File: config.mk
export PLATFORM = ihp-sg13g2
export DESIGN_NAME = lockin_photon_counter
export DESIGN_NICKNAME = d
export VERILOG_FILES = /design/src/rtl/lockin_photon_counter.sv
export SDC_FILE = /design/constraint.sdc
export NUM_CORES = 1
export LEC_CHECK = 0
export ABC_CLOCK_PERIOD_IN_PS = 2100
export BUFFER_PORTS_ARGS = -buffer_cell sg13g2_buf_2
export CAP_MARGIN = 0
export CORE_ASPECT_RATIO = 0.7
export CORE_MARGIN = 25
export CORE_UTILIZATION = 50
export CTS_BUF_LIST = sg13g2_buf_8
export CTS_CLUSTER_SIZE = 8
export DETAILED_ROUTE_END_ITERATION = 8
export GPL_ROUTABILITY_DRIVEN = 0
export GPL_TIMING_DRIVEN = 0
export PLACE_DENSITY = 0.7
export RECOVER_POWER = 100
export SETUP_SLACK_MARGIN = 0.3
export SYNTH_ARGS = -nofsm -noshare
export SYNTH_HDL_FRONTEND = slang
export SYNTH_SLANG_ARGS = --single-unit
File: constraint.sdc
create_clock -name main_clock -period 2.1 [get_ports main_clock]
set_input_delay 0.105 -clock main_clock [delete_from_list [all_inputs] [get_ports main_clock]]
set_output_delay 0.105 -clock main_clock [all_outputs]
set_load 0.03 [all_outputs]
File: src/rtl/lockin_photon_counter.sv
// Square-wave lock-in photon counter: N-bin phase timebase, saturating I/Q/total windows.
// Define LOCKIN_HISTOGRAM_EN to add the per-bin phase histogram and its hist_addr/hist_data port.
module lockin_photon_counter #(
    parameter int NUM_BINS      = 4,
    parameter int BIN_CYCLES    = 125,
    parameter int INTEG_PERIODS = 100000,
    parameter int ACC_W         = 32,
    localparam int BIN_W        = $clog2(NUM_BINS)
) (
    input  logic             main_clock,
    input  logic             reset_n,
    input  logic             enable,
    input  logic             pmt_in,
    output logic             light_source,
    output logic             result_valid,
    output logic [ACC_W-1:0] in_phase,
    output logic [ACC_W-1:0] quadrature,
    output logic [ACC_W-1:0] total_count,
`ifdef LOCKIN_HISTOGRAM_EN
    output logic             saturated,
    input  logic [BIN_W-1:0] hist_addr,
    output logic [ACC_W-1:0] hist_data
`else
    output logic             saturated
`endif
);

    localparam int SUB_W = (BIN_CYCLES > 1) ? $clog2(BIN_CYCLES) : 1;
    localparam int PER_W = (INTEG_PERIODS > 1) ? $clog2(INTEG_PERIODS) : 1;

    localparam logic [SUB_W-1:0] SUB_LAST = SUB_W'(BIN_CYCLES - 1);
    localparam logic [PER_W-1:0] PER_LAST = PER_W'(INTEG_PERIODS - 1);
    localparam logic [BIN_W-1:0] BIN_LAST = BIN_W'(NUM_BINS - 1);
    localparam logic [BIN_W-1:0] HALF     = BIN_W'(NUM_BINS / 2);
    localparam logic [BIN_W-1:0] QTR      = BIN_W'(NUM_BINS / 4);
    localparam logic [BIN_W-1:0] QTR3     = BIN_W'((3 * NUM_BINS) / 4);

    localparam logic [ACC_W-1:0] I_MAX   = {1'b0, {(ACC_W-1){1'b1}}};
    localparam logic [ACC_W-1:0] I_MIN   = {1'b1, {(ACC_W-1){1'b0}}};
    localparam logic [ACC_W-1:0] T_MAX   = {ACC_W{1'b1}};
    localparam logic [ACC_W-1:0] ONE     = ACC_W'(1);
    localparam logic [ACC_W-1:0] NEG_ONE = {ACC_W{1'b1}};

    logic             active;
    logic             running;
    logic [SUB_W-1:0] sub_cnt, sub_nxt;
    logic [BIN_W-1:0] bin_idx, bin_nxt;
    logic [PER_W-1:0] per_cnt, per_nxt;
    logic             bin_end, period_end, window_end;

    logic             pmt_s1, pmt_s2, pmt_s3;
    logic             pulse;

    logic [ACC_W-1:0] i_acc, q_acc, t_acc;
    logic [ACC_W-1:0] i_nxt, q_nxt, t_nxt;
    logic             sat_acc, sat_nxt;
    logic             i_up, q_up;
    logic             i_clip, q_clip, t_clip;

    // active lags enable by one edge so bin 0 starts together with light_source
    assign running    = enable && active;
    assign bin_end    = (sub_cnt == SUB_LAST);
    assign period_end = bin_end && (bin_idx == BIN_LAST);
    assign window_end = running && period_end && (per_cnt == PER_LAST);

    always_comb begin
        sub_nxt = '0;
        bin_nxt = '0;
        per_nxt = '0;
        if (running) begin
            sub_nxt = bin_end ? '0 : sub_cnt + SUB_W'(1);
            bin_nxt = bin_idx;
            per_nxt = per_cnt;
            if (bin_end) begin
                bin_nxt = (bin_idx == BIN_LAST) ? '0 : bin_idx + BIN_W'(1);
            end
            if (period_end) begin
                per_nxt = (per_cnt == PER_LAST) ? '0 : per_cnt + PER_W'(1);
            end
        end
    end

    always_ff @(posedge main_clock or negedge reset_n) begin
        if (!reset_n) begin
            active       <= 1'b0;
            sub_cnt      <= '0;
            bin_idx      <= '0;
            per_cnt      <= '0;
            light_source <= 1'b0;
        end else begin
            active       <= enable;
            sub_cnt      <= sub_nxt;
            bin_idx      <= bin_nxt;
            per_cnt      <= per_nxt;
            light_source <= enable && (bin_nxt < HALF);
        end
    end

    always_ff @(posedge main_clock or negedge reset_n) begin
        if (!reset_n) begin
            pmt_s1 <= 1'b0;
            pmt_s2 <= 1'b0;
            pmt_s3 <= 1'b0;
        end else begin
            pmt_s1 <= pmt_in;
            pmt_s2 <= pmt_s1;
            pmt_s3 <= pmt_s2;
        end
    end

    assign pulse = running && pmt_s2 && !pmt_s3;
    assign i_up  = (bin_idx < HALF);
    assign q_up  = (bin_idx >= QTR) && (bin_idx < QTR3);

    // A pulse in the window-end cycle seeds the next window instead of the snapshot
    always_comb begin
        i_clip  = i_up ? (i_acc == I_MAX) : (i_acc == I_MIN);
        q_clip  = q_up ? (q_acc == I_MAX) : (q_acc == I_MIN);
        t_clip  = (t_acc == T_MAX);
        i_nxt   = '0;
        q_nxt   = '0;
        t_nxt   = '0;
        sat_nxt = 1'b0;
        if (window_end) begin
            if (pulse) begin
                i_nxt = i_up ? ONE : NEG_ONE;
                q_nxt = q_up ? ONE : NEG_ONE;
                t_nxt = ONE;
            end
        end else if (running) begin
            i_nxt   = i_acc;
            q_nxt   = q_acc;
            t_nxt   = t_acc;
            sat_nxt = sat_acc;
            if (pulse) begin
                if (!i_clip) i_nxt = i_up ? i_acc + ONE : i_acc - ONE;
                if (!q_clip) q_nxt = q_up ? q_acc + ONE : q_acc - ONE;
                if (!t_clip) t_nxt = t_acc + ONE;
                sat_nxt = sat_acc | i_clip | q_clip | t_clip;
            end
        end
    end

    always_ff @(posedge main_clock or negedge reset_n) begin
        if (!reset_n) begin
            i_acc   <= '0;
            q_acc   <= '0;
            t_acc   <= '0;
            sat_acc <= 1'b0;
        end else begin
            i_acc   <= i_nxt;
            q_acc   <= q_nxt;
            t_acc   <= t_nxt;
            sat_acc <= sat_nxt;
        end
    end

    always_ff @(posedge main_clock or negedge reset_n) begin
        if (!reset_n) begin
            result_valid <= 1'b0;
            in_phase     <= '0;
            quadrature   <= '0;
            total_count  <= '0;
            saturated    <= 1'b0;
        end else begin
            result_valid <= window_end;
            if (window_end) begin
                in_phase    <= i_acc;
                quadrature  <= q_acc;
                total_count <= t_acc;
                saturated   <= sat_acc;
            end
        end
    end

`ifdef LOCKIN_HISTOGRAM_EN
    logic [ACC_W-1:0] hist_acc  [NUM_BINS];
    logic [ACC_W-1:0] hist_snap [NUM_BINS];

    always_ff @(posedge main_clock or negedge reset_n) begin
        if (!reset_n) begin
            for (int b = 0; b < NUM_BINS; b++) begin
                hist_acc[b]  <= '0;
                hist_snap[b] <= '0;
            end
        end else begin
            for (int b = 0; b < NUM_BINS; b++) begin
                if (window_end) begin
                    hist_snap[b] <= hist_acc[b];
                    hist_acc[b]  <= (pulse && (bin_idx == BIN_W'(b))) ? ONE : '0;
                end else if (!running) begin
                    hist_acc[b] <= '0;
                end else if (pulse && (bin_idx == BIN_W'(b)) && (hist_acc[b] != T_MAX)) begin
                    hist_acc[b] <= hist_acc[b] + ONE;
                end
            end
        end
    end

    // Non-power-of-two bin counts leave unused addresses, which read as zero
    generate
        if (NUM_BINS == (1 << BIN_W)) begin : g_hist_rd_full
            always_ff @(posedge main_clock or negedge reset_n) begin
                if (!reset_n) hist_data <= '0;
                else          hist_data <= hist_snap[hist_addr];
            end
        end else begin : g_hist_rd_part
            always_ff @(posedge main_clock or negedge reset_n) begin
                if (!reset_n)                          hist_data <= '0;
                else if (hist_addr < BIN_W'(NUM_BINS)) hist_data <= hist_snap[hist_addr];
                else                                   hist_data <= '0;
            end
        end
    endgenerate
`endif

endmodule

# Word-level counts from Yosys, hierarchy flattened
# Cells that the tools add are included.
[totals]
ff_bits = 226
inputBits = 4
wordCells = 89
[op_classes]
n_addsub = 8
n_lt_le_gt_ge = 4
n_eq_ne = 13
mux = 32
bitwise = 3
reduce_logical = 12
[ops]
columns = ["operator", "n"]
rows = [
  ["32-bit 2-to-1 mux", 18],
  ["32-bit by 1-bit adder with 32-bit output, second input constant", 3],
  ["32-bit == test, second input constant", 3],
  ["32-bit by 31-bit == test with 1-bit output, second input constant", 2],
  ["32-bit by 1-bit subtractor with 32-bit output, second input constant", 2],
  ["17-bit 2-to-1 mux", 3],
  ["17-bit by 1-bit adder with 17-bit output, second input constant", 1],
  ["17-bit == test, second input constant", 1],
  ["7-bit 2-to-1 mux", 2],
  ["3-bit != test, second input constant", 3],
  ["1-bit logical AND", 8],
  ["7-bit by 1-bit adder with 7-bit output, second input constant", 1],
  ["7-bit == test, second input constant", 1],
  ["2-bit < comparator, second input constant", 3],
  ["1-bit 2-to-1 mux", 6],
  ["2-bit 2-to-1 mux", 3],
  ["2-bit AND reduction", 3],
  ["3-bit by 1-bit != test with 1-bit output, second input constant", 1],
  ["1-bit bitwise OR", 3],
  ["2-bit by 1-bit adder with 2-bit output, second input constant", 1],
  ["2-bit == test, second input constant", 1],
  ["2-bit by 1-bit greater-or-equal comparator with 1-bit output, second input constant", 1],
  ["2-bit by 1-bit != test with 1-bit output, second input constant", 1],
  ["1-bit zero test", 1],
]

# Logic depth before layout (Yosys ltp)
# Gate-level depths: netlist of the first run.
[depth]
word_depth = 8
ltp_mapped = 12

# Least setup slack after synthesis of the first run
# No wires, ideal clock.
[synth_timing]
path_kind = "reg2reg"
start = "register q_acc[1]"
end = "register q_acc[19]"
arrival_ps = 1511
setup_slack_ps = 464
path_stages_with_launch = 12
n_path_buf = 3
period_less_slack_ps = 1636
cell_sequence = "dfrbpq_1 -> buf_8 -> and4_1 -> buf_8 -> nand4_1 -> a221oi_1 -> buf_4 -> and2_2 -> nand4_1 -> o21ai_1 -> a21o_2 -> a22oi_1"
[synth_via]
elab_chain_cells = 6
word_cells_on_any_way = 12
[synth_lines]
columns = ["item", "line_no", "text"]
rows = [
  ["start: declaration", "54", "logic [ACC_W-1:0] i_acc, q_acc, t_acc;"],
  ["start signal: assignment", "152", "q_acc <= q_nxt;"],
  ["32-bit by 1-bit subtractor with 32-bit output / 32-bit by 1-bit adder with 32-bit output (equally long branches)", "137", "if (!q_clip) q_nxt = q_up ? q_acc + ONE : q_acc - ONE;"],
  ["32-bit 2-to-1 mux (2 in a row)", "137", ""],
  ["32-bit 2-to-1 mux", "135", "if (pulse) begin"],
  ["32-bit 2-to-1 mux", "130", "end else if (running) begin"],
  ["32-bit 2-to-1 mux", "124", "if (window_end) begin"],
]
# Parallel ways exist; a longest one is shown, timed or not. The select of a mux whose other input is x is not followed.
# A chain may end at the register's enable or synchronous reset.

# Worst setup path after layout of the first run
[layout_timing]
start = "register bin_idx[1]"
end = "register i_acc[18]"
[layout_via]
elab_chain_cells = 6
word_cells_on_any_way = 16
[layout_lines]
columns = ["item", "line_no", "text"]
rows = [
  ["start: declaration", "47", "logic [BIN_W-1:0] bin_idx, bin_nxt;"],
  ["start signal: assignment", "93", "bin_idx <= bin_nxt;"],
  ["2-bit < comparator / 2-bit == test (equally long branches)", "112, 63", ""],
  ["32-bit 2-to-1 mux / 1-bit logical AND (equally long branches)", "136, 63", ""],
  ["32-bit 2-to-1 mux / 1-bit logical AND (equally long branches)", "136, 64", ""],
  ["32-bit 2-to-1 mux / 1-bit logical AND (equally long branches)", "135, 64", ""],
  ["32-bit 2-to-1 mux (tied with other cells)", "130", ""],
  ["32-bit 2-to-1 mux / 2-bit AND reduction (equally long branches)", "--", ""],
  ["end signal: assignment", "151", "i_acc <= i_nxt;"],
  ["end: declaration", "54", ""],
]
# Parallel ways exist; a longest one is shown, timed or not. The select of a mux whose other input is x is not followed.

==> summary.txt, run 1 <==
Status
  – Status: complete, no violations

GRT
  – Initial antenna violation count: 0
  – Total gr overflow: 0
  – First-pass GRT wire length: slightly above 80000 µm
  – Largest net degree at the start of global routing: 9
  – Total track usage: 0.09997
  – Vias in the first global route: 11810

Drt
  – Drt first pass iters: 5
  – Starting DRT DRC Count: 786
  – Total wire length: ~56000 µm
  – Post-route DRC: 0
  – Via count: 11920
  – Via/cell ratio: 6.821
  – Antenna viol nets, final: 0
  – Avg WL per Cell: 32.26 µm

Synthesis
  – Synth Warn #: 1
  – Mapped Avg Cell Area: about 16 µm²
  – Cell variety after synth: 35
  – Syn Nets: ~1400
  – Yosys reg bits: around 230
  – Main synth FF type: dfrbpq_1
  – Sequential share of the synthesized area: 0.4889
  – Synthesized instance count: 1383
  – Cell Area, Synth: around 0.023 mm²

Clock tree
  – H-tree depth: 3
  – Clock sink count: 226
  – Clock root buffer: buf_8
  – Clock Path Buffers: 3
  – CTS clk-pin slew, worst paths: approximately 30 ps
  – CTS Buf Count: 38
  – Worst skew pair latency: 280 ps
  – CTS tree: built

STA
  – Max-fanout violation count: 0
  – RSZ-0062 raised after global routing: yes
  – Tmin final: just over 2000 ps
  – Final hold vios: 0
  – PnR worst setup slack: 80.29 ps
  – Worst-Margin Slew: 390.7 ps
  – Max-Slew Margin vs Limit: 0.8442
  – Final Cycle Share: 0.9618
  – Slew Viols, Final: 0
  – Fmax: 0.4951 GHz
  – Clock Skews: 9.077 ps
  – Final-report setup violation count: 0

Floorplan
  – Tap cells: 0
  – Core area: roughly 0.044 mm²
  – Initial Utilization: 0.5129
  – Die ar.: just under 0.07 mm²
  – Boundary pin count: about 100
  – Rows: 46
  – Die X: roughly 300 µm
  – Die Y: 228.1 µm

Finish
  – Diode count: 0
  – NumNets Final: ~1700
  – Synth-to-layout area growth: 21.10%
  – Share of cells above drive strength 1: 0.1322

Pwr
  – P_leak: between 1000 and 1500 nW
  – Net Sw Power: roughly 1.7 mW
  – Gate power share: 0.095
  – Int Pwr: 7.734 mW
  – P per Cell Area: approximately 340 mW/mm²
  – Clock power share: 0.273
  – Worst vdd ir: between 0.004 and 0.005 V
  – Sequential power share: 0.632
  – Pwr Total: ~9.4 mW
  – Switching share of power: 0.1805

Critical path
  – Kind of critical path: reg2reg
  – Startpoint types: flop
  – Crit-path max FO: 8
  – Worst Path Required: 2270 ps
  – Worst Path Arrival: 2190 ps
  – Worst setup EP type: flop

Place
  – HPWL Detailed: 41570 µm
  – Post-place setup slack: -553.7 ps
  – Buffers on Ports: 102

Min path
  – Worst hold path class: in2reg

Job
  – Max Cap Viol: 0
==> kinds of logic (layout without fill, tap and decap cells) <==
logic type	after synthesis	count (layout)	share of synthesized area
multiplexers	56	56	0.04487
buffers and inverters	189	553	0.07203
XOR/XNOR	57	57	0.03654
AND/OR/NAND/NOR	593	593	0.2426
AO/OA/AOI/OAI	262	262	0.1150
flip-flops	226	226	0.4889
==> per-stage QoR <==
stage | hold WS [ps] | cell area [µm²] | utilization | cells | setup TNS [ps]
6_report | 46.56 | 27420 | 0.6211 | 1747 | 0
3_5_place_dp | 189.1 | 24350 | 0.5515 | 1592 | -22700
3_3_place_gp | 186.2 | 23570 | 0.5339 | 1485 | -220870
4_1_cts | 5.871 | 26640 | 0.6033 | 1695 | 0
2_1_floorplan | 137.2 | 22650 | - | 1383 | 0
5_1_grt | 32.80 | 27420 | 0.6211 | 1747 | 0
==> power by group through the flow <==
stage	clock, mW	combinational [mW]	sequential (mW)
floorplan	0	0.464	6.01
global placement	0	0.663	6.06
detailed placement	0	0.719	6.02
CTS	2.59	0.820	5.96
global route	2.74	0.953	5.96
finish	2.57	0.899	5.97
==> cells in the mapped netlist, drive strengths merged (16+ instances only) <==
master | number | area [µm²]
nand2 | 132 | 958.0
dfrbpq | 226 | 11070
nor4 | 31 | 391.9
nor2 | 123 | 903.6
and4 | 28 | 406.4
a22oi | 43 | 466.5
nor2b | 17 | 154.2
nand3 | 60 | 544.3
and3 | 30 | 381.0
a21o | 26 | 332.0
o21ai | 130 | 1179
a21oi | 54 | 495.3
nor3 | 41 | 386.5
xor2 | 31 | 450.0
inv | 56 | 304.8
nand4 | 53 | 577.0
and2 | 32 | 292.1
xnor2 | 26 | 377.4
buf | 133 | 1326
nand2b | 16 | 145.2
mux2 | 56 | 1016
==> cells in the final DEF, fill, tap and decap left out, drive strengths merged, types with 32 or more instances in the layout <==
cell type,instances
buf,494
dfrbpq,226
nand2,132
o21ai,130
nor2,123
nand3,60
inv,57
mux2,56
a21oi,54
nand4,53
a22oi,43
nor3,41
and2,32
==> routing by layer <==
metal	up-vias	wire length, µm	track usage
Metal5	-	765	0.0007358
Metal1	5738	-	-
Metal2	5549	24370	0.2064
Metal4	71	2968	0.0007484
Metal3	559	28260	0.1924
==> timing repair <==
item / CTS / global route
hold endpoints to repair: 2 / 0
setup endpoints to repair: 186 / 165
resized for setup: 120 / 119
setup buffers: 59 / 52
hold buffers: 2 / 0
pin swaps: 48 / 56
==> final timing paths <==
| check | from | endpoint | slack, ps | cells after the start |
|---|---|---|---|---|
| min | enable | light_source | 50 | 2 |
| min reg2reg | pmt_s1 | pmt_s2 | 200 | 0 |
| min in group asynchronous | reset_n | t_acc[14] | 490 | 3 |
| max reg2reg | bin_idx[1] | i_acc[18] | 80 | 17 |
| max | bin_idx[1] | i_acc[18] | 80 | 17 |
| max in group asynchronous | reset_n | t_acc[27] | 970 | 5 |
==> layout make-up <==
cell class,count,area (µm²)
Clock inverter,1,18.14
Inverter,56,304.8
Multi-Input combinational cell,968,10240
Buffer,133,1571
Timing Repair Buffer,322,3242
Fill cell,2253,16730
Clock buffer,41,967.1
Sequential cell,226,11080
==> registers in the layout, indices dropped and copies added (netlist names), 2 cells and up <==
register     count
i_acc           32
in_phase        32
q_acc           32
quadrature      32
t_acc           32
total_count     32
per_cnt         17
sub_cnt          7
bin_idx          2
==> critical path, stage by stage (launching register included) <==
cell and delay (ps):
dfrbpq_1 180, buf_8 90, buf_8 70, buf_16 70, buf_16 70, buf_16 70
inv_1 140, nand3_1 130, a22oi_1 120, and4_1 200, buf_8 90, buf_8 70
a21oi_2 80, buf_2 100, buf_1 150, o21ai_1 80, nor2b_2 130, nor3_2 40
No activity file was read; power rests on OpenSTA's default activity.
==> run 2: changes to the inputs <==
--- a/config.mk
+++ b/config.mk
@@ -7,7 +7,7 @@
 export LEC_CHECK = 0
 export ABC_CLOCK_PERIOD_IN_PS = 2100
 export BUFFER_PORTS_ARGS = -buffer_cell sg13g2_buf_2
-export CAP_MARGIN = 0
+export CAP_MARGIN = 20
 export CORE_ASPECT_RATIO = 0.7
 export CORE_MARGIN = 25
 export CORE_UTILIZATION = 50
@@ -19,6 +19,7 @@
 export PLACE_DENSITY = 0.7
 export RECOVER_POWER = 100
 export SETUP_SLACK_MARGIN = 0.3
+export SLEW_MARGIN = 5
 export SYNTH_ARGS = -nofsm -noshare
 export SYNTH_HDL_FRONTEND = slang
 export SYNTH_SLANG_ARGS = --single-unit
==> constraint.sdc (replaced) <==
create_clock -name main_clock -period 2.1 [get_ports main_clock]
set_input_delay 0.315 -clock main_clock [delete_from_list [all_inputs] [get_ports main_clock]]
set_output_delay 0.315 -clock main_clock [all_outputs]
set_load 0.03 [all_outputs]
==> summary.txt, run 2 (synthesis results as in run 1) <==
Status
  – Status: complete, no violations

Pwr
  – P per Cell Area: 345.2 mW/mm² (+0.29%)
  – Pwr Total: 9.431 mW (about the same)
  – P_leak: 1224 nW (+0.24%)
  – Worst vdd ir: 0.004655 V (+0.66%)

Clock tree
  – Post-CTS Hold Fix Bufs: 0 (-2)
  – Worst skew pair latency: 280 ps (about the same)
  – CTS Buf Count: 38 (unchanged)
  – CTS clk-pin slew, worst paths: 30 ps (about the same)
  – Clock root buffer: buf_8
  – H-tree depth: 3 (unchanged)
  – Clock Path Buffers: 3 (unchanged)
  – Clock sink count: 226 (unchanged)
  – CTS tree: built

Finish
  – NumNets Final: 1747 (-0.11%)
  – Diode count: 0 (unchanged)
  – Share of cells above drive strength 1: 0.1295 (-0.002714)
  – Most frequent cells in the layout: buf_1 (328), dfrbpq_1 (222), o21ai_1 (130)
  – Post-route insts no fill: 1745 (-0.11%)
  – Layout filler cell count: 2263 (+0.44%)
  – Most common cell after layout, fill and taps aside: buf_1
  – Synth-to-layout area growth: 20.66%

Floorplan
  – Tap cells: 0 (unchanged)
  – Core area: 0.04415 mm² (unchanged)
  – Die X: 304.4 µm (unchanged)
  – Boundary pin count: 103 (unchanged)
  – Die Y: 228.1 µm (unchanged)
  – Die ar.: 0.06941 mm² (unchanged)
  – Initial Utilization: 0.5129 (unchanged)
  – Rows: 46 (unchanged)

Drt
  – Post-route DRC: 0 (unchanged)
  – Metal2 wire length: 24170 µm (-0.83%)
  – Via count: 11900 (-0.13%)
  – Via/cell ratio: 6.821 (about the same)
  – Total wire length: 55910 µm (-0.80%)
  – Antenna viol nets, final: 0 (unchanged)
  – Uppermost routed layer: Metal5
  – Drt first pass iters: 5 (unchanged)
  – WL Metal4: 2926 µm (-1.4%)
  – Starting DRT DRC Count: 720 (-8.4%)
  – Metal3 Routed Length: 28260 µm (about the same)
  – Avg WL per Cell: 32.04 µm (-0.68%)

Critical path
  – R2r worst-path depth: 17 (unchanged)
  – Worst Path Arrival: 2140 ps (-50 ps)
  – Worst Path Required: 2250 ps (-20 ps)
  – Crit path from: bin_idx[1]
  – R2R Path End: i_acc[15]
  – Internal reg-to-reg setup slack: 110 ps (+30 ps)
  – Slowest Stage Delay on Critical Path: 200 ps (about the same)
  – Worst setup EP type: flop
  – R2r startpoint: bin_idx[1]
  – Startpoint types: flop
  – Kind of critical path: reg2reg
  – Delay-heaviest family, CP: buffers and inverters
  – Crit-path max FO: 8 (unchanged)
  – CP cell instances: buf_8 > buf_8 > buf_16 > buf_16 > buf_16 > inv_1 > nand3_1 > a22oi_1 > and4_1 > buf_8 > buf_8 > a21oi_1 > buf_1 > buf_1 > o21ai_1 > nor2b_2 > nor3_1
  – CP max-delay cell: and4_1
  – CP most frequent cell: buf_8
  – WP buf/inv: 10 (unchanged)

STA
  – Tmin final: 1993 ps (-26.64 ps)
  – Final hold vios: 0 (unchanged)
  – Max-fanout violation count: 0 (unchanged)
  – Final-report setup violation count: 0 (unchanged)
  – Slew Viols, Final: 0 (unchanged)
  – Fmax: 0.5017 GHz (+1.3%)
  – Final Cycle Share: 0.9491 (-0.01269)
  – Worst-Margin Slew: 400.4 ps (+9.713 ps)
  – RSZ-0062 raised after global routing: yes
  – PnR worst setup slack: 106.9 ps (+26.64 ps)
  – Max-Slew Margin vs Limit: 0.8403 (-0.003874)
  – Clock Skews: 10.46 ps (+1.379 ps)

GRT
  – Vias in the first global route: 11800 (-0.059%)
  – Total gr overflow: 0 (unchanged)
  – Total track usage: 0.09989 (about the same)
  – Initial antenna violation count: 0 (unchanged)
  – Largest net degree at the start of global routing: 9 (unchanged)
  – First-pass GRT wire length: 82320 µm (about the same)

Place
  – Post-place setup slack: -553.7 ps (unchanged)
  – HPWL Detailed: 41570 µm (unchanged)
  – Buffers on Ports: 102 (unchanged)
  – Placed cells: 1592 (unchanged)

Job
  – Max Cap Viol: 0 (unchanged)

Min path
  – Worst Hold End: pmt_s1
  – Worst hold path class: in2reg
  – Hold depth: 1 (-1)
  – Min-delay src: pmt_in
run 2: cell count changes in the layout (fill, tap and decap cells not counted), sizes merged:
cell / before / now
dlygate4sd3: 2 / 0
run 2: stage by stage:
stage,cell area (µm²),hold slack (ps),utilization,setup TNS [ps]
floorplan,22650,183.6,-,0
finish,27320,130.8,0.6188,0
detailed placement,24350,189.1,0.5515,-22700
global route,27320,86.84,0.6188,0
global placement,23570,186.2,0.5339,-268330
CTS,26600,107.8,0.6026,0
run 2: worst register-to-register path, stage by stage, from the launching register on:
cell and delay (ps):
dfrbpq_1 180, buf_8 80, buf_8 70, buf_16 70, buf_16 70, buf_16 70, inv_1 150, nand3_1 140
a22oi_1 120, and4_1 200, buf_8 90, buf_8 70, a21oi_1 110, buf_1 130, buf_1 100, o21ai_1 50
nor2b_2 120, nor3_1 40
run 2: worst max path at each step:
stage	to	slack, ps	cells past startpoint
finish	i_acc[15]	110	17
global route	q_acc[31]	10	17
CTS	q_acc[18]	220	16
detailed placement	q_acc[18]	-550	15
global placement	total_count[9]	-1320	1
floorplan	q_acc[19]	460	11
run 2: power by group:
group / switching (mW) / internal (mW)
Combinational: 0.539 / 0.354
Clock: 1.13 / 1.45
Sequential: 0.0386 / 5.93
Total: 1.70 / 7.73
run 2: timing repair:
action / 4_1_cts / 5_1_grt
endpoints found under the setup margin: 186 / 165
setup buffers: 59 / 52
pin swaps: 48 / 56
gates resized for setup: 120 / 119
run 2: final cells by class:
| cell class | instances | area, µm² | area share |
|---|---|---|---|
| timing repair buffer | 320 | 3186 | 0.1166 |
| inverter | 56 | 304.8 | 0.01116 |
| multi-input combinational | 968 | 10230 | 0.3745 |
| sequential | 226 | 11080 | 0.4055 |
| clock buffer | 41 | 967.1 | 0.03539 |
| clock inverter | 1 | 18.14 | 0.0006641 |
| buffer | 133 | 1535 | 0.05618 |
run 2: layer usage:
metal,global-route usage,vias to the layer above
Metal1,-,5741
Metal2,0.2060,5533
Metal3,0.1923,571
Metal4,0.0007484,57
Metal5,0.0007358,-
==> run 3: changes to the inputs <==
--- a/config.mk
+++ b/config.mk
@@ -5,6 +5,7 @@
 export SDC_FILE = /design/constraint.sdc
 export NUM_CORES = 1
 export LEC_CHECK = 0
+export ABC_AREA = 1
 export ABC_CLOCK_PERIOD_IN_PS = 2100
 export BUFFER_PORTS_ARGS = -buffer_cell sg13g2_buf_2
 export CAP_MARGIN = 20
==> summary.txt, run 3 <==
Clock tree
  – Clock sink count: 226 (unchanged)
  – Post-CTS Hold Fix Bufs: 0 (unchanged)
  – Clock Path Buffers: 3 (unchanged)
  – CTS clk-pin slew, worst paths: 40 ps (about the same)
  – Worst skew pair latency: 280 ps (about the same)
  – CTS tree: built
  – CTS Buf Count: 38 (unchanged)
  – Clock root buffer: buf_8
  – H-tree depth: 3 (unchanged)

Synthesis
  – Syn Nets: 1488 (+7.3%)
  – Main synth FF type: dfrbpq_1
  – Cell Area, Synth: 0.02194 mm² (-3.1%)
  – Post-synth top area cell: dfrbpq_1
  – Sequential share of the synthesized area: 0.5048 (+0.01583)
  – Commonest cells post-synth: dfrbpq_1 (226), inv_1 (213), o21ai_1 (193), nand2_1 (192), nor2_1 (147)
  – Synth Warn #: 1 (unchanged)
  – Cell variety after synth: 35 (unchanged)
  – Synthesized instance count: 1484 (+7.3%)
  – Count leader, synth: dfrbpq_1
  – Yosys reg bits: 226 (unchanged)
  – Mapped Avg Cell Area: 14.78 µm² (-9.7%)
  – Synth top area cells: dfrbpq_1 (50%), o21ai_1 (8.0%), nand2_1 (6.4%)
  – Synth top area share: 0.5048 (+0.01583)

Job
  – Max Cap Viol: 0 (unchanged)

Drt
  – Metal3 Routed Length: 26460 µm (-6.4%)
  – Avg WL per Cell: 29.33 µm (-8.5%)
  – Uppermost routed layer: Metal5
  – Via/cell ratio: 6.459 (-5.3%)
  – Via count: 13780 (+16%)
  – Total wire length: 62570 µm (+12%)
  – Starting DRT DRC Count: 1106 (+54%)
  – Antenna viol nets, final: 0 (unchanged)
  – WL Metal4: 6857 µm (+130%)
  – Drt first pass iters: 5 (unchanged)
  – Post-route DRC: 0 (unchanged)
  – Metal2 wire length: 29240 µm (+21%)

STA
  – Max-fanout violation count: 0 (unchanged)
  – Worst-Margin Slew: 437.3 ps (+36.89 ps)
  – PnR worst setup slack: -1055 ps (-1162 ps)
  – Final hold vios: 0 (unchanged)
  – Clock Skews: 11.59 ps (+1.130 ps)
  – Final-report setup violation count: 67 (+67)
  – Tmin final: 3155 ps (+1162 ps)
  – Hold slack: 122.0 ps (-8.851 ps)
  – Slew Viols, Final: 0 (unchanged)
  – RSZ-0062 raised after global routing: yes
  – Max-Slew Margin vs Limit: 0.8256 (-0.01471)
  – Final Cycle Share: 1.503 (+0.5535)
  – Fmax: 0.3169 GHz (-37%)

Critical path
  – Crit path from: bin_idx[1]
  – Worst setup EP type: flop
  – R2r startpoint: bin_idx[1]
  – Kind of critical path: reg2reg
  – CP max-delay cell: dfrbpq_2
  – Crit-path max FO: 7 (-1)
  – Worst Path Arrival: 3310 ps (+1170 ps)
  – Startpoint types: flop
  – Internal reg-to-reg setup slack: -1060 ps (-1160 ps)
  – R2r worst-path depth: 35 (+18)
  – Slowest Stage Delay on Critical Path: 210 ps (about the same)
  – Worst Setup EP: q_acc[8]
  – Worst Path Required: 2250 ps (about the same)
  – R2R Path End: q_acc[8]

Floorplan
  – Die ar.: 0.06765 mm² (-2.5%)
  – Rows: 45 (-2.2%)
  – Die Y: 225.2 µm (-1.2%)
  – Tap cells: 0 (unchanged)
  – Core area: 0.04246 mm² (-3.8%)
  – Boundary pin count: 103 (unchanged)
  – Die X: 300.4 µm (-1.3%)
  – Initial Utilization: 0.5167 (+0.003763)

Finish
  – Most frequent cells in the layout: buf_1 (472), dfrbpq_1 (220), o21ai_1 (193)
  – Post-route insts no fill: 2133 (+22%)
  – Synth-to-layout area growth: 35.92%
  – NumNets Final: 2135 (+22%)
  – Most common cell after layout, fill and taps aside: buf_1
  – Share of cells above drive strength 1: 0.2091 (+0.07958)
  – Layout filler cell count: 1854 (-18%)
  – Diode count: 0 (unchanged)
  – Area of the multi-input gates: 0.009625 mm² (-5.9%)
  – Register area: 0.01108 mm² (about the same)
  – Final instance area: 0.02982 mm² (+9.1%)

GRT
  – Vias in the first global route: 12620 (+6.9%)
  – Initial antenna violation count: 0 (unchanged)
  – Total gr overflow: 0 (unchanged)
  – Largest net degree at the start of global routing: 9 (unchanged)
  – First-pass GRT wire length: 86180 µm (+4.7%)
  – Total track usage: 0.1062 (+0.006323)

Status
  – Status: finished, violations left
  – Failing checks: negative setup slack

Place
  – Buffers on Ports: 102 (unchanged)
  – Post-place setup slack: -2028 ps (-1474 ps)
  – Placed cells: 1686 (+5.9%)
  – Post-place instance area: 0.02378 mm² (-2.3%)
  – HPWL Detailed: 37320 µm (-10%)

Pwr
  – Worst vdd ir: 0.006816 V (+46%)
  – P_leak: 1037 nW (-15%)
  – Pwr Total: 10.89 mW (+15%)
  – P per Cell Area: 365.2 mW/mm² (+5.8%)

Min path
  – Worst hold path class: in2reg
[run 3: changes by cell type in the layout (fill, tap and decap cells not counted), moves of 26 or more]
cell,before,now
buf_2,46,105
inv_1,56,183
nand2_1,129,162
nand4_1,53,18
and4_1,28,1
o21ai_1,130,193
mux2_1,56,8
and2_1,30,4
nand2_2,3,57
buf_1,328,472
nor2_2,6,48
inv_2,0,33
[run 3: cells by family (layout without fill, tap and decap cells)]
logic type | count (synthesis) | after routing | share of synthesized area
compound gates | 353 | 353 | 0.1549
xor+xnor | 56 | 56 | 0.03706
buf+inv | 279 | 928 | 0.08289
flops | 226 | 226 | 0.5048
mux | 8 | 8 | 0.006618
simple gates | 562 | 562 | 0.2138
[run 3: layout make-up]
| class | instances | share of cell area |
|---|---|---|
| timing repair buffer | 607 | 0.1956 |
| clock inverter | 1 | 0.0006085 |
| multi-input combinational | 979 | 0.3228 |
| sequential | 226 | 0.3717 |
| buffer | 60 | 0.03408 |
| inverter | 219 | 0.04278 |
| clock buffer | 41 | 0.03243 |
[run 3: how the worst min path moves through the flow]
stage	from	depth (start not counted)	endpoint
after floorplan	pmt_s1	0	pmt_s2
after global placement	pmt_s2	0	pmt_s3
after detailed placement	pmt_s2	0	pmt_s3
after CTS	pmt_in	1	pmt_s1
after global routing	pmt_in	1	pmt_s1
final	pmt_in	1	pmt_s1
[run 3: timing repair]
| item | 4_1_cts | 5_1_grt |
|---|---|---|
| endpoints found under the hold margin | 0 | 0 |
| setup buffers | 281 | 124 |
| resized for setup | 206 | 233 |
| setup endpoints to repair | 195 | 169 |
| pin swaps | 76 | 106 |
[run 3: metrics by stage]
stage                     setup TNS, ps  utilization
after detailed placement        -142800       0.5601
after floorplan                   -3334            -
final                            -38410       0.7023
after CTS                        -18430       0.6627
after global placement          -310170       0.5430
after global routing             -47140       0.7023
[run 3: worst max-delay path: cells and delay by family, from the launching register on]
family | cells | cell delay, ps
buffers and inverters | 24 | 1910
AOI/OAI and AO/OA | 5 | 420
and+or+nand+nor | 5 | 410
DFF | 1 | 210
xor gates and xnor gates | 1 | 90
[run 3: power breakdown]
group	internal (mW)	switching (mW)
logic	0.888	1.15
clock network	1.45	1.16
registers	6.09	0.158
total	8.43	2.46
[run 3: layer usage]
layer / global-route usage / vias to the layer above
Metal1: - / 6372
Metal2: 0.2503 / 6401
Metal3: 0.1727 / 996
Metal4: 0.01028 / 8
Metal5: 0 / -
